## src/rtl/mmio_display_pkg.sv

```systemverilog
// mmio_display shared constants: register offsets and 7-seg codes.
// Optional build macro used by the top: MMIO_DISP_BLANK_EN.
package mmio_display_pkg;

    localparam logic [3:0] OFS_DIG0 = 4'd0;
    localparam logic [3:0] OFS_DIG1 = 4'd1;
    localparam logic [3:0] OFS_DIG2 = 4'd2;
    localparam logic [3:0] OFS_DIG3 = 4'd3;
    localparam logic [3:0] OFS_CHR0 = 4'd4;
    localparam logic [3:0] OFS_CHR1 = 4'd5;
    localparam logic [3:0] OFS_CHR2 = 4'd6;
    localparam logic [3:0] OFS_CHR3 = 4'd7;
    localparam logic [3:0] OFS_BTN  = 4'd8;

    localparam logic [3:0] MASK_IDLE = 4'b1110;
    localparam logic [6:0] SEG_BLANK = 7'h7F;

    // Active-low {g,f,e,d,c,b,a}
    localparam logic [6:0] SEG_0 = 7'h40;
    localparam logic [6:0] SEG_1 = 7'h79;
    localparam logic [6:0] SEG_2 = 7'h24;
    localparam logic [6:0] SEG_3 = 7'h30;
    localparam logic [6:0] SEG_4 = 7'h19;
    localparam logic [6:0] SEG_5 = 7'h12;
    localparam logic [6:0] SEG_6 = 7'h02;
    localparam logic [6:0] SEG_7 = 7'h78;
    localparam logic [6:0] SEG_8 = 7'h00;
    localparam logic [6:0] SEG_9 = 7'h10;
    localparam logic [6:0] SEG_A = 7'h08;
    localparam logic [6:0] SEG_B = 7'h03;
    localparam logic [6:0] SEG_C = 7'h46;
    localparam logic [6:0] SEG_D = 7'h21;
    localparam logic [6:0] SEG_E = 7'h06;
    localparam logic [6:0] SEG_F = 7'h0E;

endpackage

```

## src/rtl/mmio_display_seg7_enc.sv

```systemverilog
// seg7_enc: hex nibble to active-low 7-segment code.
// Purely combinational.
module seg7_enc
    import mmio_display_pkg::*;
(
    input  logic [3:0] hex,
    output logic [6:0] seg
);

    always_comb begin
        unique case (hex)
            4'h0: seg = SEG_0;
            4'h1: seg = SEG_1;
            4'h2: seg = SEG_2;
            4'h3: seg = SEG_3;
            4'h4: seg = SEG_4;
            4'h5: seg = SEG_5;
            4'h6: seg = SEG_6;
            4'h7: seg = SEG_7;
            4'h8: seg = SEG_8;
            4'h9: seg = SEG_9;
            4'hA: seg = SEG_A;
            4'hB: seg = SEG_B;
            4'hC: seg = SEG_C;
            4'hD: seg = SEG_D;
            4'hE: seg = SEG_E;
            4'hF: seg = SEG_F;
        endcase
    end

endmodule

```

## src/rtl/mmio_display.sv

```systemverilog
// mmio_display: bus-mapped hex digits, char LEDs and button flags,
// scanned onto 7-seg and LED banks. MMIO_DISP_BLANK_EN: zero blanking.
module mmio_display
    import mmio_display_pkg::*;
#(
    parameter int         SCAN_DIV_W = 16,
    parameter int         SCAN_DIV   = 50000,
    parameter logic [7:0] BASE       = 8'hF0
) (
    input  logic       clk,
    input  logic       rst,
    input  logic       we,
    input  logic [7:0] addr,
    input  logic [7:0] di,
    input  logic [3:0] btn_pulse,
    output logic       hit,
    output logic [7:0] rdata,
    output logic [6:0] num,
    output logic [3:0] n_mask,
    output logic [7:0] char,
    output logic [3:0] c_mask
);

    logic [3:0]            dig [4];
    logic [7:0]            chr [4];
    logic [3:0]            flags;
    logic [SCAN_DIV_W-1:0] pre;
    logic [1:0]            idx;
    logic [7:0]            off;
    logic                  wr_en;
    logic [3:0]            w1c;
    logic [6:0]            seg;
    logic                  blank;

    assign off   = addr - BASE;
    assign hit   = (off <= 8'd8);
    assign wr_en = we && hit;
    assign w1c   = (wr_en && off[3:0] == OFS_BTN) ? di[3:0] : 4'b0;

    always_ff @(posedge clk) begin
        if (rst) begin
            for (int i = 0; i < 4; i++) begin
                dig[i] <= '0;
                chr[i] <= '0;
            end
        end else if (wr_en) begin
            case (off[3:0])
                OFS_DIG0: dig[0] <= di[3:0];
                OFS_DIG1: dig[1] <= di[3:0];
                OFS_DIG2: dig[2] <= di[3:0];
                OFS_DIG3: dig[3] <= di[3:0];
                OFS_CHR0: chr[0] <= di;
                OFS_CHR1: chr[1] <= di;
                OFS_CHR2: chr[2] <= di;
                OFS_CHR3: chr[3] <= di;
                default: ;
            endcase
        end
    end

    // Set is applied after the W1C clear so a same-cycle pulse survives
    always_ff @(posedge clk) begin
        if (rst) flags <= '0;
        else     flags <= (flags & ~w1c) | btn_pulse;
    end

    always_ff @(posedge clk) begin
        if (rst) begin
            pre <= '0;
            idx <= '0;
        end else if (pre == SCAN_DIV_W'(SCAN_DIV - 1)) begin
            pre <= '0;
            idx <= idx + 2'd1;
        end else begin
            pre <= pre + 1'b1;
        end
    end

    always_comb begin
        rdata = '0;
        if (hit) begin
            case (off[3:0])
                OFS_DIG0: rdata = {4'b0, dig[0]};
                OFS_DIG1: rdata = {4'b0, dig[1]};
                OFS_DIG2: rdata = {4'b0, dig[2]};
                OFS_DIG3: rdata = {4'b0, dig[3]};
                OFS_CHR0: rdata = chr[0];
                OFS_CHR1: rdata = chr[1];
                OFS_CHR2: rdata = chr[2];
                OFS_CHR3: rdata = chr[3];
                OFS_BTN:  rdata = {4'b0, flags};
                default:  rdata = '0;
            endcase
        end
    end

    seg7_enc u_seg7 (
        .hex (dig[idx]),
        .seg (seg)
    );

`ifdef MMIO_DISP_BLANK_EN
    // Digit 3 is most significant; digit 0 always shows
    always_comb begin
        blank = 1'b0;
        case (idx)
            2'd1: blank = (dig[1] == 0) && (dig[2] == 0) && (dig[3] == 0);
            2'd2: blank = (dig[2] == 0) && (dig[3] == 0);
            2'd3: blank = (dig[3] == 0);
            default: blank = 1'b0;
        endcase
    end
`else
    assign blank = 1'b0;
`endif

    always_ff @(posedge clk) begin
        if (rst) begin
            n_mask <= MASK_IDLE;
            c_mask <= MASK_IDLE;
            num    <= SEG_0;
            char   <= 8'hFF;
        end else begin
            n_mask <= ~(4'b0001 << idx);
            c_mask <= ~(4'b0001 << idx);
            num    <= blank ? SEG_BLANK : seg;
            char   <= ~chr[idx];
        end
    end

endmodule

```

## config.mk

```make
export PLATFORM = asap7
export DESIGN_NAME = mmio_display
export DESIGN_NICKNAME = d
export VERILOG_FILES = /design/src/rtl/mmio_display_pkg.sv /design/src/rtl/mmio_display_seg7_enc.sv /design/src/rtl/mmio_display.sv
export SDC_FILE = /design/constraint.sdc
export NUM_CORES = 1
export LEC_CHECK = 0
export BUFFER_PORTS_ARGS = -buffer_cell BUFx2_ASAP7_75t_R
export CAP_MARGIN = 25
export CORE_MARGIN = 1
export CORE_UTILIZATION = 49
export CORNER = TC
export DETAILED_ROUTE_END_ITERATION = 8
export GPL_TIMING_DRIVEN = 0
export PLACE_DENSITY = 0.7
export SETUP_SLACK_MARGIN = 50.0
export SLEW_MARGIN = 30
export SYNTH_ARGS = -nofsm -noshare
export SYNTH_HDL_FRONTEND = slang
export SYNTH_SLANG_ARGS = --single-unit
export TNS_END_PERCENT = 20
```

## constraint.sdc

```tcl
# times in ps, capacitances in fF
create_clock -name clk -period 390 [get_ports clk]
set_input_delay 39 -clock clk [delete_from_list [all_inputs] [get_ports clk]]
set_output_delay 39 -clock clk [all_outputs]
set_load 2 [all_outputs]
```

==> results of run 1 <==
-- cell families after synthesis --
group | synth area share [%]
AOI/OAI and AO/OA | 28.5
xor gates and xnor gates | 0.949
and+or+nand+nor | 23.3
DFF | 38.4
buffers and inverters | 8.92
-- layout by cell type (no fill, tap or decap), drive strengths merged --
master	instances
XOR2	2
OA21	15
OA22	2
AO211	9
OA222	1
NAND2	82
BUF	115
XNOR2	2
AOI211	6
AND5	1
AO32	2
OR2	11
AOI22	1
OAI21	13
OA211	69
AND4	7
DFFHQN	91
NOR3	1
OR4	16
AND2	20
OAI22	20
AND3	22
AO21	5
INV	50
OA31	3
OR3	16
AOI21	5
-- worst max-delay path, stage by stage (launching register included) --
cell and delay (ps):
DFFHQNx1 61, AND2x2 23, AO21x1 19, OAI22x1 13, OR4x1 41, AND2x2 22
BUFx2 21
-- layer usage --
layer / vias to the layer above / wire, um
M6: 0 / 0
M2: 2601 / 573
M4: 31 / 133
M1: 1944 / -
M5: 0 / 35
M3: 273 / 647
M7: - / 0
-- per-stage QoR --
step | instances | setup WS (ps) | utilization [%] | cell area (um^2)
5_1_grt | 673 | 75.1 | 56.7 | 77.8
6_report | 673 | 83.9 | 56.7 | 77.8
3_5_place_dp | 651 | 93.5 | 54.7 | 75.1
4_1_cts | 672 | 81.9 | 56.6 | 77.7
3_3_place_gp | 651 | 95.2 | 54.7 | 75.1
2_1_floorplan | 517 | 111 | - | 69.1
-- how the worst max path moves through the flow --
stage,startpoint,end,slack (ps)
after floorplan,pre[0],pre[15],111
after global placement,addr[3],chr[2][7],95
after detailed placement,addr[3],chr[2][7],93
after CTS,flags[0],rdata[0],82
after global routing,flags[0],rdata[0],75
final,flags[0],rdata[0],84
-- area by class of cell --
cell class	count	area share, %
clock buffer	15	2.77
buffer	46	5.17
clock inverter	1	0.0937
multi-input combinational	331	46.8
inverter	49	2.75
timing repair buffer	54	5.06
sequential	91	34.1
tap	86	3.22
-- power groups by stage --
stage / sequential, mW / clock, mW / combinational, mW
5_1_grt: 0.278 / 0.210 / 0.0291
2_1_floorplan: 0.290 / 0 / 0.0191
3_3_place_gp: 0.290 / 0 / 0.0265
6_report: 0.278 / 0.200 / 0.0277
3_5_place_dp: 0.290 / 0 / 0.0267
4_1_cts: 0.278 / 0.202 / 0.0276
-- sequential cells by signal, summed over array words and instances, names as in the netlist, named ones only --
signal,count
char,8
dig,16
pre,16
num,7
flags,4
c_mask,4
idx,2
chr,32
-- what timing repair did --
item | in CTS | in global routing
hold buffers | 5 | 1
resized for setup | 0 | 0
endpoints found under the hold margin | 6 | 1
==> results.txt, run 1 <==
----------------------------------------------------
[Die]
  Count of standard-cell rows ... 43
  I/O pin count ... 55
  Core region area ... 137 um^2
  Die X ... 13.9 um
  Die H ... 13.9 um
  Area enclosed by the die boundary ... 193 um^2
  Starting utilization of the core area ... 50.4%

[Global route]
  Maximum number of pins on one net before global-route repair ... 15
  Total global routing overflow ... 0
  Global-route track usage on M3 ... 17.0%
  Number of global-route vias before repair ... 4526
  GR Layer Usage M2 ... 21.7%
  Total Routing Usage GR ... 9.05%
  Most Used Layer, Global Route ... M2
  Wire length of the first global-routing pass ... 2220 um
  Grt M4 use ... 2.87%

[STA]
  Number of setup violations in the final report ... 0
  Final hold violation count ... 0
  Worst-Margin Slew ... 75.9 ps
  Tcrit/Tclk final ... 78.5%
  Max Fclk ... 3270 MHz
  Unrepaired setup endpoints after global routing ... no
  Final Skew ... 4.41 ps
  Final total negative setup slack ... 0 ps
  Pins over their slew limit ... 0
  Max_slew headroom ... 76.3%
  Clock period minus final worst setup slack ... 306 ps
  Worst hold margin ... 6.18 ps

[Flow run]
  # Max-Cap Violations ... 0

[Layout]
  Number of antenna diodes ... 0
  Number of fillers in the final layout ... 732
  Area added between synthesis and finish ... 12.5%
  Share of final-layout standard cells stronger than drive strength 1 ... 44.1%
  Final #Nets ... 605
  Storage cell area ... 26.5 um^2
  Multi-input logic area ... 36.4 um^2

[Logic synthesis]
  Synthesized area ... 69.1 um^2
  Gate Count Post-Synth ... 517
  Yosys warns ... 1
  Asr flop ratio synth ... 0%
  Seq/Total Area, Yosys ... 38.4%
  Cell accounting for the most synthesized area ... DFFHQNx1
  Most frequent cell after synthesis ... DFFHQNx1
  Cell types with the largest area share after synthesis ... DFFHQNx1 38%, OA211x2 12%, NAND2x1 10%, OAI22x1 4.2%, INVx1 3.1%
  Most instantiated cells after synthesis ... 91 x DFFHQNx1, 82 x NAND2x1, 69 x OA211x2
  Primary FF master, synth ... DFFHQNx1
  Synth unique cells ... 34
  Share of the synthesized area in the top cell type ... 38.4%
  Post-synthesis average cell area ... 0.134 um^2
  Syn Nets ... 540
  Register bit count reported by yosys ... 91

[Place]
  Weighted congestion at the end of routability-driven global placement ... 0.571
  Number of port buffers ... 48
  Half-perimeter wire length of the detailed placement result ... 1040 um

[Hold path]
  Endpoint, Worst Hold ... chr[2][7]
  Min-Delay Startpoint ... di[7]
  Classification of the worst-slack hold path ... in -> reg
  Hold Path Cell Cnt ... 2

[Pwr]
  Int Power ... 0.395 mW
  Switching pwr ... 0.110 mW
  Cell area power density ... 6500 nW/um^2
  Reported leakage power ... 78.4 nW
  Sequential group share of total power ... 55.0%
  Share of total power in combinational logic ... 5.5%
  IR drop worst, VDD ... 3.65 mV
  Power Total ... 0.505 mW
  Switching share of power ... 21.8%
  Part of the total power dissipated in the clock network ... 39.5%

[Setup path]
  Worst-case reg-to-reg path depth ... 7
  Data required time at the worst endpoint ... 351 ps
  Endpoint type of the worst setup path ... output pin
  Arr. time, crit path ... 267 ps
  Reg2Reg Capture Point ... pre[15]
  Critical setup path kind ... reg -> out
  Largest fanout on the critical path ... 2
  Minimum setup slack among reg-to-reg paths ... 91 ps
  Kind of launch point of the worst setup path ... register
  Launch point of the worst reg-to-reg path ... pre[0]

[Drt]
  Total number of vias ... 4849
  Initial drt markers ... 97
  Average routed wire per standard cell ... 2.07 um
  Detail-routed via count per cell ... 7.21
  Wire length reported by the detailed router ... 1390 um
  Post-route antenna net violation count ... 0
  Drt drc ... 0
  Total iterations of the first detailed-routing run ... 4

[Clock tree]
  H-Tree Depth ... 3
  Clock-pin slew reported for the worst setup and hold paths after clock tree synthesis ... 28 ps
  CTS buffer count ... 9
  Clock Latency Late Sink ... 67 ps
  Maximum number of buffers from clock root to sink ... 2
  Sinks on the clock net ... 91
  CTS tree ... done
  Post-CTS setup repair buffer count ... 0
  Clock tree root driver cell ... BUFx4

[Status]
  Status ... completed

----------------------------------------------------
(Power assumes the default switching activity.)
==> run 2: changes to the inputs <==
--- a/config.mk
+++ b/config.mk
@@ -12,7 +12,7 @@
 export CORNER = TC
 export DETAILED_ROUTE_END_ITERATION = 8
 export GPL_TIMING_DRIVEN = 0
-export PLACE_DENSITY = 0.7
+export PLACE_DENSITY = 0.73
 export SETUP_SLACK_MARGIN = 50.0
 export SLEW_MARGIN = 30
 export SYNTH_ARGS = -nofsm -noshare
==> constraint.sdc (replaced) <==
# times in ps, capacitances in fF
create_clock -name clk -period 260 [get_ports clk]
set_input_delay 26 -clock clk [delete_from_list [all_inputs] [get_ports clk]]
set_output_delay 26 -clock clk [all_outputs]
set_load 2 [all_outputs]
==> results.txt, run 2 (synthesis results as in run 1) <==
----------------------------------------------------
[Status]
  Status ... finished with violations
  Violations in the final reports ... negative setup slack

[Drt]
  Total iterations of the first detailed-routing run ... 4 (unchanged)
  Initial drt markers ... 147 (+52%)
  Detail-routed via count per cell ... 7.29 (+1.1%)
  Wire length reported by the detailed router ... 1460 um (+4.9%)
  Post-route antenna net violation count ... 0 (unchanged)
  Drt drc ... 0 (unchanged)
  Total number of vias ... 5203 (+7.3%)
  Average routed wire per standard cell ... 2.04 um (-1.1%)

[Clock tree]
  Maximum number of buffers from clock root to sink ... 2 (unchanged)
  Clock Latency Late Sink ... 66 ps (about the same)
  Clock-pin slew reported for the worst setup and hold paths after clock tree synthesis ... 28 ps (about the same)
  CTS tree ... done
  H-Tree Depth ... 3 (unchanged)
  Clock tree root driver cell ... BUFx4
  CTS buffer count ... 9 (unchanged)
  Sinks on the clock net ... 91 (unchanged)

[Layout]
  Final #Nets ... 646 (+6.8%)
  Largest registers ... chr x32, dig x16, pre x16
  Commonest non-fill, non-tap cells in the layout ... 91 x DFFHQNx1, 82 x BUFx2, 75 x NAND2x1
  Area added between synthesis and finish ... 20.7%
  Multi-input logic area ... 37.2 um^2 (+2.2%)
  Final core utilization ... 60.8% (+4.1 points)
  Flip-flop count of the largest register, all copies and words added ... 32 (unchanged)
  Number of antenna diodes ... 0 (unchanged)
  Leading cell type in the layout, fill and taps excluded ... DFFHQNx1
  Share of final-layout standard cells stronger than drive strength 1 ... 49.5% (+5.4 points)
  Largest register by flop count ... chr
  Number of fillers in the final layout ... 698 (-4.6%)
  Storage cell area ... 26.5 um^2 (unchanged)

[Setup path]
  Reg2Reg Capture Point ... pre[9]
  Largest fanout on the critical path ... 2 (unchanged)
  Kind of launch point of the worst setup path ... register
  Data required time at the worst endpoint ... 234 ps (-117 ps)
  Minimum setup slack among reg-to-reg paths ... -7 ps (-98 ps)
  Endpoint type of the worst setup path ... output pin
  Arr. time, crit path ... 257 ps (-10 ps)
  Launch point of the worst reg-to-reg path ... pre[1]
  Worst-case reg-to-reg path depth ... 7 (unchanged)
  Critical setup path kind ... reg -> out

[Die]
  Core region area ... 137 um^2 (unchanged)
  I/O pin count ... 55 (unchanged)
  Count of standard-cell rows ... 43 (unchanged)
  Area enclosed by the die boundary ... 193 um^2 (unchanged)
  Die H ... 13.9 um (unchanged)
  Die X ... 13.9 um (unchanged)
  Starting utilization of the core area ... 50.4% (unchanged)

[STA]
  Final worst-path setup slack ... -22.8 ps (-107 ps)
  Number of setup violations in the final report ... 17 (+17)
  Max Fclk ... 3540 MHz
  Tcrit/Tclk final ... 109%
  Max_slew headroom ... 76.1% (-0.13 points)
  Final Skew ... 4.71 ps (+0.303 ps)
  Final hold violation count ... 0 (unchanged)
  Pins over their slew limit ... 0 (unchanged)
  Clock period minus final worst setup slack ... 283 ps
  Unrepaired setup endpoints after global routing ... yes
  Worst-Margin Slew ... 76.3 ps (+0.402 ps)
  Final total negative setup slack ... -120 ps (-120 ps)

[Pwr]
  Reported leakage power ... 91.3 nW (+16%)
  Sequential group share of total power ... 52.7% (-2.3 points)
  IR drop worst, VDD ... 4.57 mV (+25%)
  Cell area power density ... 9460 nW/um^2 (+46%)
  Int Power ... 0.619 mW (+57%)
  Switching share of power ... 21.6% (-0.28 points)
  Switching pwr ... 0.170 mW (+54%)
  Part of the total power dissipated in the clock network ... 41.1% (+1.6 points)
  Share of total power in combinational logic ... 6.3% (+0.8 points)

[Hold path]
  Min-Delay Startpoint ... di[3]
  Hold Path Cell Cnt ... 2 (unchanged)
  Classification of the worst-slack hold path ... in -> reg
  Endpoint, Worst Hold ... dig[0][3]

[Place]
  Number of port buffers ... 48 (unchanged)
  Half-perimeter wire length of the detailed placement result ... 1020 um (-2.3%)
  Worst setup timing slack at the placement stage ... -34.9 ps (-128 ps)
  Weighted congestion at the end of routability-driven global placement ... 0.573 (+0.35%)

[Flow run]
  # Max-Cap Violations ... 0 (unchanged)

[Global route]
  Total global routing overflow ... 0 (unchanged)
  Number of global-route vias before repair ... 4678 (+3.4%)
  Maximum number of pins on one net before global-route repair ... 15 (unchanged)
  Wire length of the first global-routing pass ... 2220 um (+0.14%)
  Total Routing Usage GR ... 9.10% (+0.052 points)

----------------------------------------------------
==> run 2: changes by cell type in the layout (fill, tap and decap cells not counted), moves of 3 or more <==
cell | before | now
BUFx3 | 7 | 37
AND2x4 | 2 | 8
NAND2x1 | 82 | 75
BUFx6f | 3 | 11
BUFx12f | 0 | 3
BUFx4f | 9 | 12
NAND2x2 | 0 | 7
AND2x2 | 18 | 12
==> run 2: critical path: stages, from the launching register on <==
cell and delay (ps):
DFFHQNx1 57, AND2x2 22, AO21x1 19, OAI22x1 13, OR4x1 39, AND2x2 23
BUFx6f 17
==> run 2: routing by layer <==
metal	track usage [%]	wire length [um]	share of wire, %
M2	20.9	570	39
M3	17.2	681	47
M4	3.00	153	10
M5	3.57	52	3.6
M6	0	0	0
M7	0	0	0
==> run 2: power groups by stage <==
stage               clock network (mW)  registers [mW]  logic (mW)
CTS                              0.326           0.416      0.0484
finish                           0.324           0.416      0.0495
detailed placement                   0           0.435      0.0402
global route                     0.337           0.416      0.0516
global placement                     0           0.435      0.0398
floorplan                            0           0.435      0.0286
==> run 2: timing repair <==
action,CTS,global route
cloned,1,0
setup buffers,13,17
hold endpoints to repair,25,1
resized for setup,22,19
pin swaps,13,40
setup endpoints to repair,44,50
hold buffers,15,1
==> run 2: through the flow <==
step	instance area (um^2)	total power [mW]	hold slack [ps]	std cells
floorplan	69.4	0.463	20.7	517
global placement	75.4	0.475	48.1	651
detailed placement	75.4	0.475	47.9	651
CTS	80.9	0.790	0.887	696
global route	83.4	0.805	0.387	714
finish	83.4	0.789	2.74	714
==> run 2: worst max-delay path by stage <==
stage	start	slack (ps)	to
2_1_floorplan	pre[0]	-19	pre[15]
3_3_place_gp	pre[0]	-32	pre[15]
3_5_place_dp	pre[0]	-35	pre[15]
4_1_cts	flags[0]	-23	rdata[0]
5_1_grt	flags[0]	-28	rdata[0]
6_report	flags[0]	-23	rdata[0]
==> run 2: area by class of cell <==
| class | instances | share of cell area, % |
|---|---|---|
| timing repair buffer | 95 | 9.47 |
| tap | 86 | 3.01 |
| inverter | 49 | 2.60 |
| sequential | 91 | 31.8 |
| clock buffer | 16 | 2.95 |
| multi-input combinational | 331 | 44.6 |
| buffer | 46 | 5.56 |
==> run 3: changes to the inputs <==
--- a/config.mk
+++ b/config.mk
@@ -12,7 +12,7 @@
 export CORNER = TC
 export DETAILED_ROUTE_END_ITERATION = 8
 export GPL_TIMING_DRIVEN = 0
-export PLACE_DENSITY = 0.73
+export PLACE_DENSITY_LB_ADDON = 0.1
 export SETUP_SLACK_MARGIN = 50.0
 export SLEW_MARGIN = 30
 export SYNTH_ARGS = -nofsm -noshare
==> results.txt, run 3 (synthesis results as in run 1) <==
----------------------------------------------------
[Clock tree]
  H-Tree Depth ... 3 (unchanged)
  Clock tree root driver cell ... BUFx4
  Sinks on the clock net ... 91 (unchanged)
  Clock Latency Late Sink ... 65 ps (about the same)
  Clock-pin slew reported for the worst setup and hold paths after clock tree synthesis ... 27 ps (about the same)
  CTS buffer count ... 9 (unchanged)
  Maximum number of buffers from clock root to sink ... 2 (unchanged)
  CTS tree ... done

[Place]
  Half-perimeter wire length of the detailed placement result ... 1050 um (+3.0%)
  Worst setup timing slack at the placement stage ... -30.3 ps (+4.59 ps)
  Weighted congestion at the end of routability-driven global placement ... 0.551 (-3.9%)
  Number of port buffers ... 48 (unchanged)
  Number of instances in the placed design ... 651 (unchanged)
  Total placed instance area ... 75.4 um^2 (unchanged)

[STA]
  Final total negative setup slack ... -137 ps (-16.5 ps)
  Pins over their slew limit ... 0 (unchanged)
  Final worst-path setup slack ... -14.5 ps (+8.37 ps)
  Final hold violation count ... 0 (unchanged)
  Unrepaired setup endpoints after global routing ... yes
  Max_slew headroom ... 75.3% (-0.87 points)
  Clock period minus final worst setup slack ... 274 ps (-8.37 ps)
  Worst-Margin Slew ... 79.1 ps (+2.79 ps)
  Number of setup violations in the final report ... 18 (+1)
  Final Skew ... 4.35 ps (-0.362 ps)
  Max Fclk ... 3640 MHz (+3.1%)
  Tcrit/Tclk final ... 106% (-3.2 points)

[Setup path]
  Minimum setup slack among reg-to-reg paths ... -13 ps (-6 ps)
  Delay of the slowest cell on the worst path ... 57 ps (about the same)
  Highest-delay cell along the critical path ... DFFHQNx1
  Launching element of the worst setup path ... flags[0]
  Critical Path, Cell by Cell ... AND2x2 -> AO21x1 -> OAI22x1 -> OR4x1 -> AND2x2 -> BUFx6f
  Data required time at the worst endpoint ... 234 ps (about the same)
  Critical setup path kind ... reg -> out
  Worst-case reg-to-reg path depth ... 6 (-1)
  Cell mode on critical path ... AND2x2
  Reg2Reg Capture Point ... num[3]
  Endpoint type of the worst setup path ... output pin
  Arr. time, crit path ... 248 ps (-8 ps)
  Kind of launch point of the worst setup path ... register
  Largest fanout on the critical path ... 2 (unchanged)

[Layout]
  Post-route design area ... 80.5 um^2 (-3.5%)
  Commonest non-fill, non-tap cells in the layout ... 91 x DFFHQNx1, 84 x BUFx2, 80 x NAND2x1
  Largest register by flop count ... chr
  Largest registers ... chr x32, dig x16, pre x16
  Area added between synthesis and finish ... 16.4%
  Post-Layout Cell Count ... 697 (-2.4%)
  Flip-flop count of the largest register, all copies and words added ... 32 (unchanged)
  Leading cell type in the layout, fill and taps excluded ... DFFHQNx1
  Multi-input logic area ... 36.8 um^2 (-1.2%)
  Storage cell area ... 26.5 um^2 (unchanged)
  Number of antenna diodes ... 0 (unchanged)
  Final #Nets ... 629 (-2.6%)
  Number of fillers in the final layout ... 733 (+5.0%)
  Share of final-layout standard cells stronger than drive strength 1 ... 47.0% (-2.6 points)

[Pwr]
  IR drop worst, VDD ... 3.72 mV (-19%)
  Part of the total power dissipated in the clock network ... 38.0% (-3.1 points)
  Share of total power in combinational logic ... 6.5% (+0.2 points)
  Cell area power density ... 9300 nW/um^2 (-1.7%)
  Power Total ... 0.749 mW (-5.1%)
  Switching pwr ... 0.169 mW (-0.45%)
  Switching share of power ... 22.6% (+1.1 points)
  Sequential group share of total power ... 55.5% (+2.8 points)
  Reported leakage power ... 84.1 nW (-7.9%)
  Int Power ... 0.579 mW (-6.4%)

[Drt]
  Wire length on M2 ... 612 um (+7.4%)
  Wire length on M3 ... 659 um (-3.2%)
  Total number of vias ... 5033 (-3.3%)
  Drt drc ... 0 (unchanged)
  Initial drt markers ... 107 (-27%)
  Total iterations of the first detailed-routing run ... 4 (unchanged)
  Detail-routed via count per cell ... 7.22 (-0.91%)
  Wire length reported by the detailed router ... 1440 um (-1.4%)
  Average routed wire per standard cell ... 2.06 um (+1.0%)
  Wire length on M4 ... 133 um (-13%)
  Post-route antenna net violation count ... 0 (unchanged)

[Hold path]
  Endpoint, Worst Hold ... num[6]
  Hold Path Cell Cnt ... 3 (+1)
  Min-Delay Startpoint ... rst
  Classification of the worst-slack hold path ... in -> reg

[Global route]
  Wire length of the first global-routing pass ... 2230 um (about the same)
  Total global routing overflow ... 0 (unchanged)
  Total Routing Usage GR ... 9.08% (-0.016 points)
  Maximum number of pins on one net before global-route repair ... 15 (unchanged)
  Number of global-route vias before repair ... 4502 (-3.8%)

[Die]
  Starting utilization of the core area ... 50.4% (unchanged)
  Die H ... 13.9 um (unchanged)
  Area enclosed by the die boundary ... 193 um^2 (unchanged)
  I/O pin count ... 55 (unchanged)
  Count of standard-cell rows ... 43 (unchanged)
  Core region area ... 137 um^2 (unchanged)
  Die X ... 13.9 um (unchanged)

[Flow run]
  # Max-Cap Violations ... 0 (unchanged)

[Status]
  Status ... finished with violations
  Violations in the final reports ... negative setup slack

----------------------------------------------------
[run 3: cell count changes in the layout (fill, tap and decap cells not counted), moves of 3 or more]
cell | previous run | this run
BUFx3 | 37 | 24
NAND2x1 | 75 | 80
NAND2x2 | 7 | 2
BUFx12f | 3 | 0
BUFx4f | 12 | 9
[run 3: timing repair]
item,CTS,global route
setup buffers,10,5
pin swaps,11,6
setup endpoints to repair,42,50
gates resized for setup,14,6
hold endpoints to repair,25,0
cloned,1,0
hold buffers,14,0
[run 3: worst max-delay path by stage]
| stage | endpoint | slack [ps] |
|---|---|---|
| floorplan | pre[15] | -19 |
| global placement | pre[15] | -30 |
| detailed placement | pre[15] | -30 |
| CTS | rdata[0] | -17 |
| global route | rdata[3] | -23 |
| finish | rdata[0] | -14 |
[run 3: cell type report]
| class | instances | share of cell area, % |
|---|---|---|
| well taps | 86 | 3.12 |
| clock inverters | 2 | 0.181 |
| repair buffers | 78 | 7.64 |
| plain buffers | 46 | 5.33 |
| multi-input cells | 331 | 45.7 |
| clock buffers | 14 | 2.37 |
| inverters | 49 | 2.70 |
| flip-flops and latches | 91 | 33.0 |
[run 3: routing by layer]
layer  global-route usage [%]  vias up  share of wire [%]
M1                          -     1992                  -
M2                       22.9     2707                 43
M3                       17.0      292                 46
M4                       2.38       42                9.2
M5                       2.20        0                2.2
M6                          0        0                  0
M7                          0        -                  0
[run 3: power by group through the flow]
| stage | Sequential [mW] | Combinational (mW) | Clock, mW |
|---|---|---|---|
| floorplan | 0.435 | 0.0286 | 0 |
| CTS | 0.416 | 0.0483 | 0.286 |
| global route | 0.416 | 0.0510 | 0.297 |
| detailed placement | 0.435 | 0.0405 | 0 |
| global placement | 0.435 | 0.0401 | 0 |
| finish | 0.416 | 0.0487 | 0.284 |
[run 3: through the flow]
stage                     hold WS, ps  util [%]
after floorplan                  20.7         -
after global placement           49.2      54.9
after detailed placement         50.1      54.9
after CTS                        2.15      58.1
after global routing           0.0988      58.6
final                            2.45      58.6
[run 3: worst max-delay path, delay by kind of cell (launching register included)]
| family | cells | cell delay, ps |
|---|---|---|
| AND/OR/NAND/NOR | 3 | 78 |
| flip-flops | 1 | 57 |
| AO/OA/AOI/OAI | 2 | 31 |
| buffers and inverters | 1 | 17 |
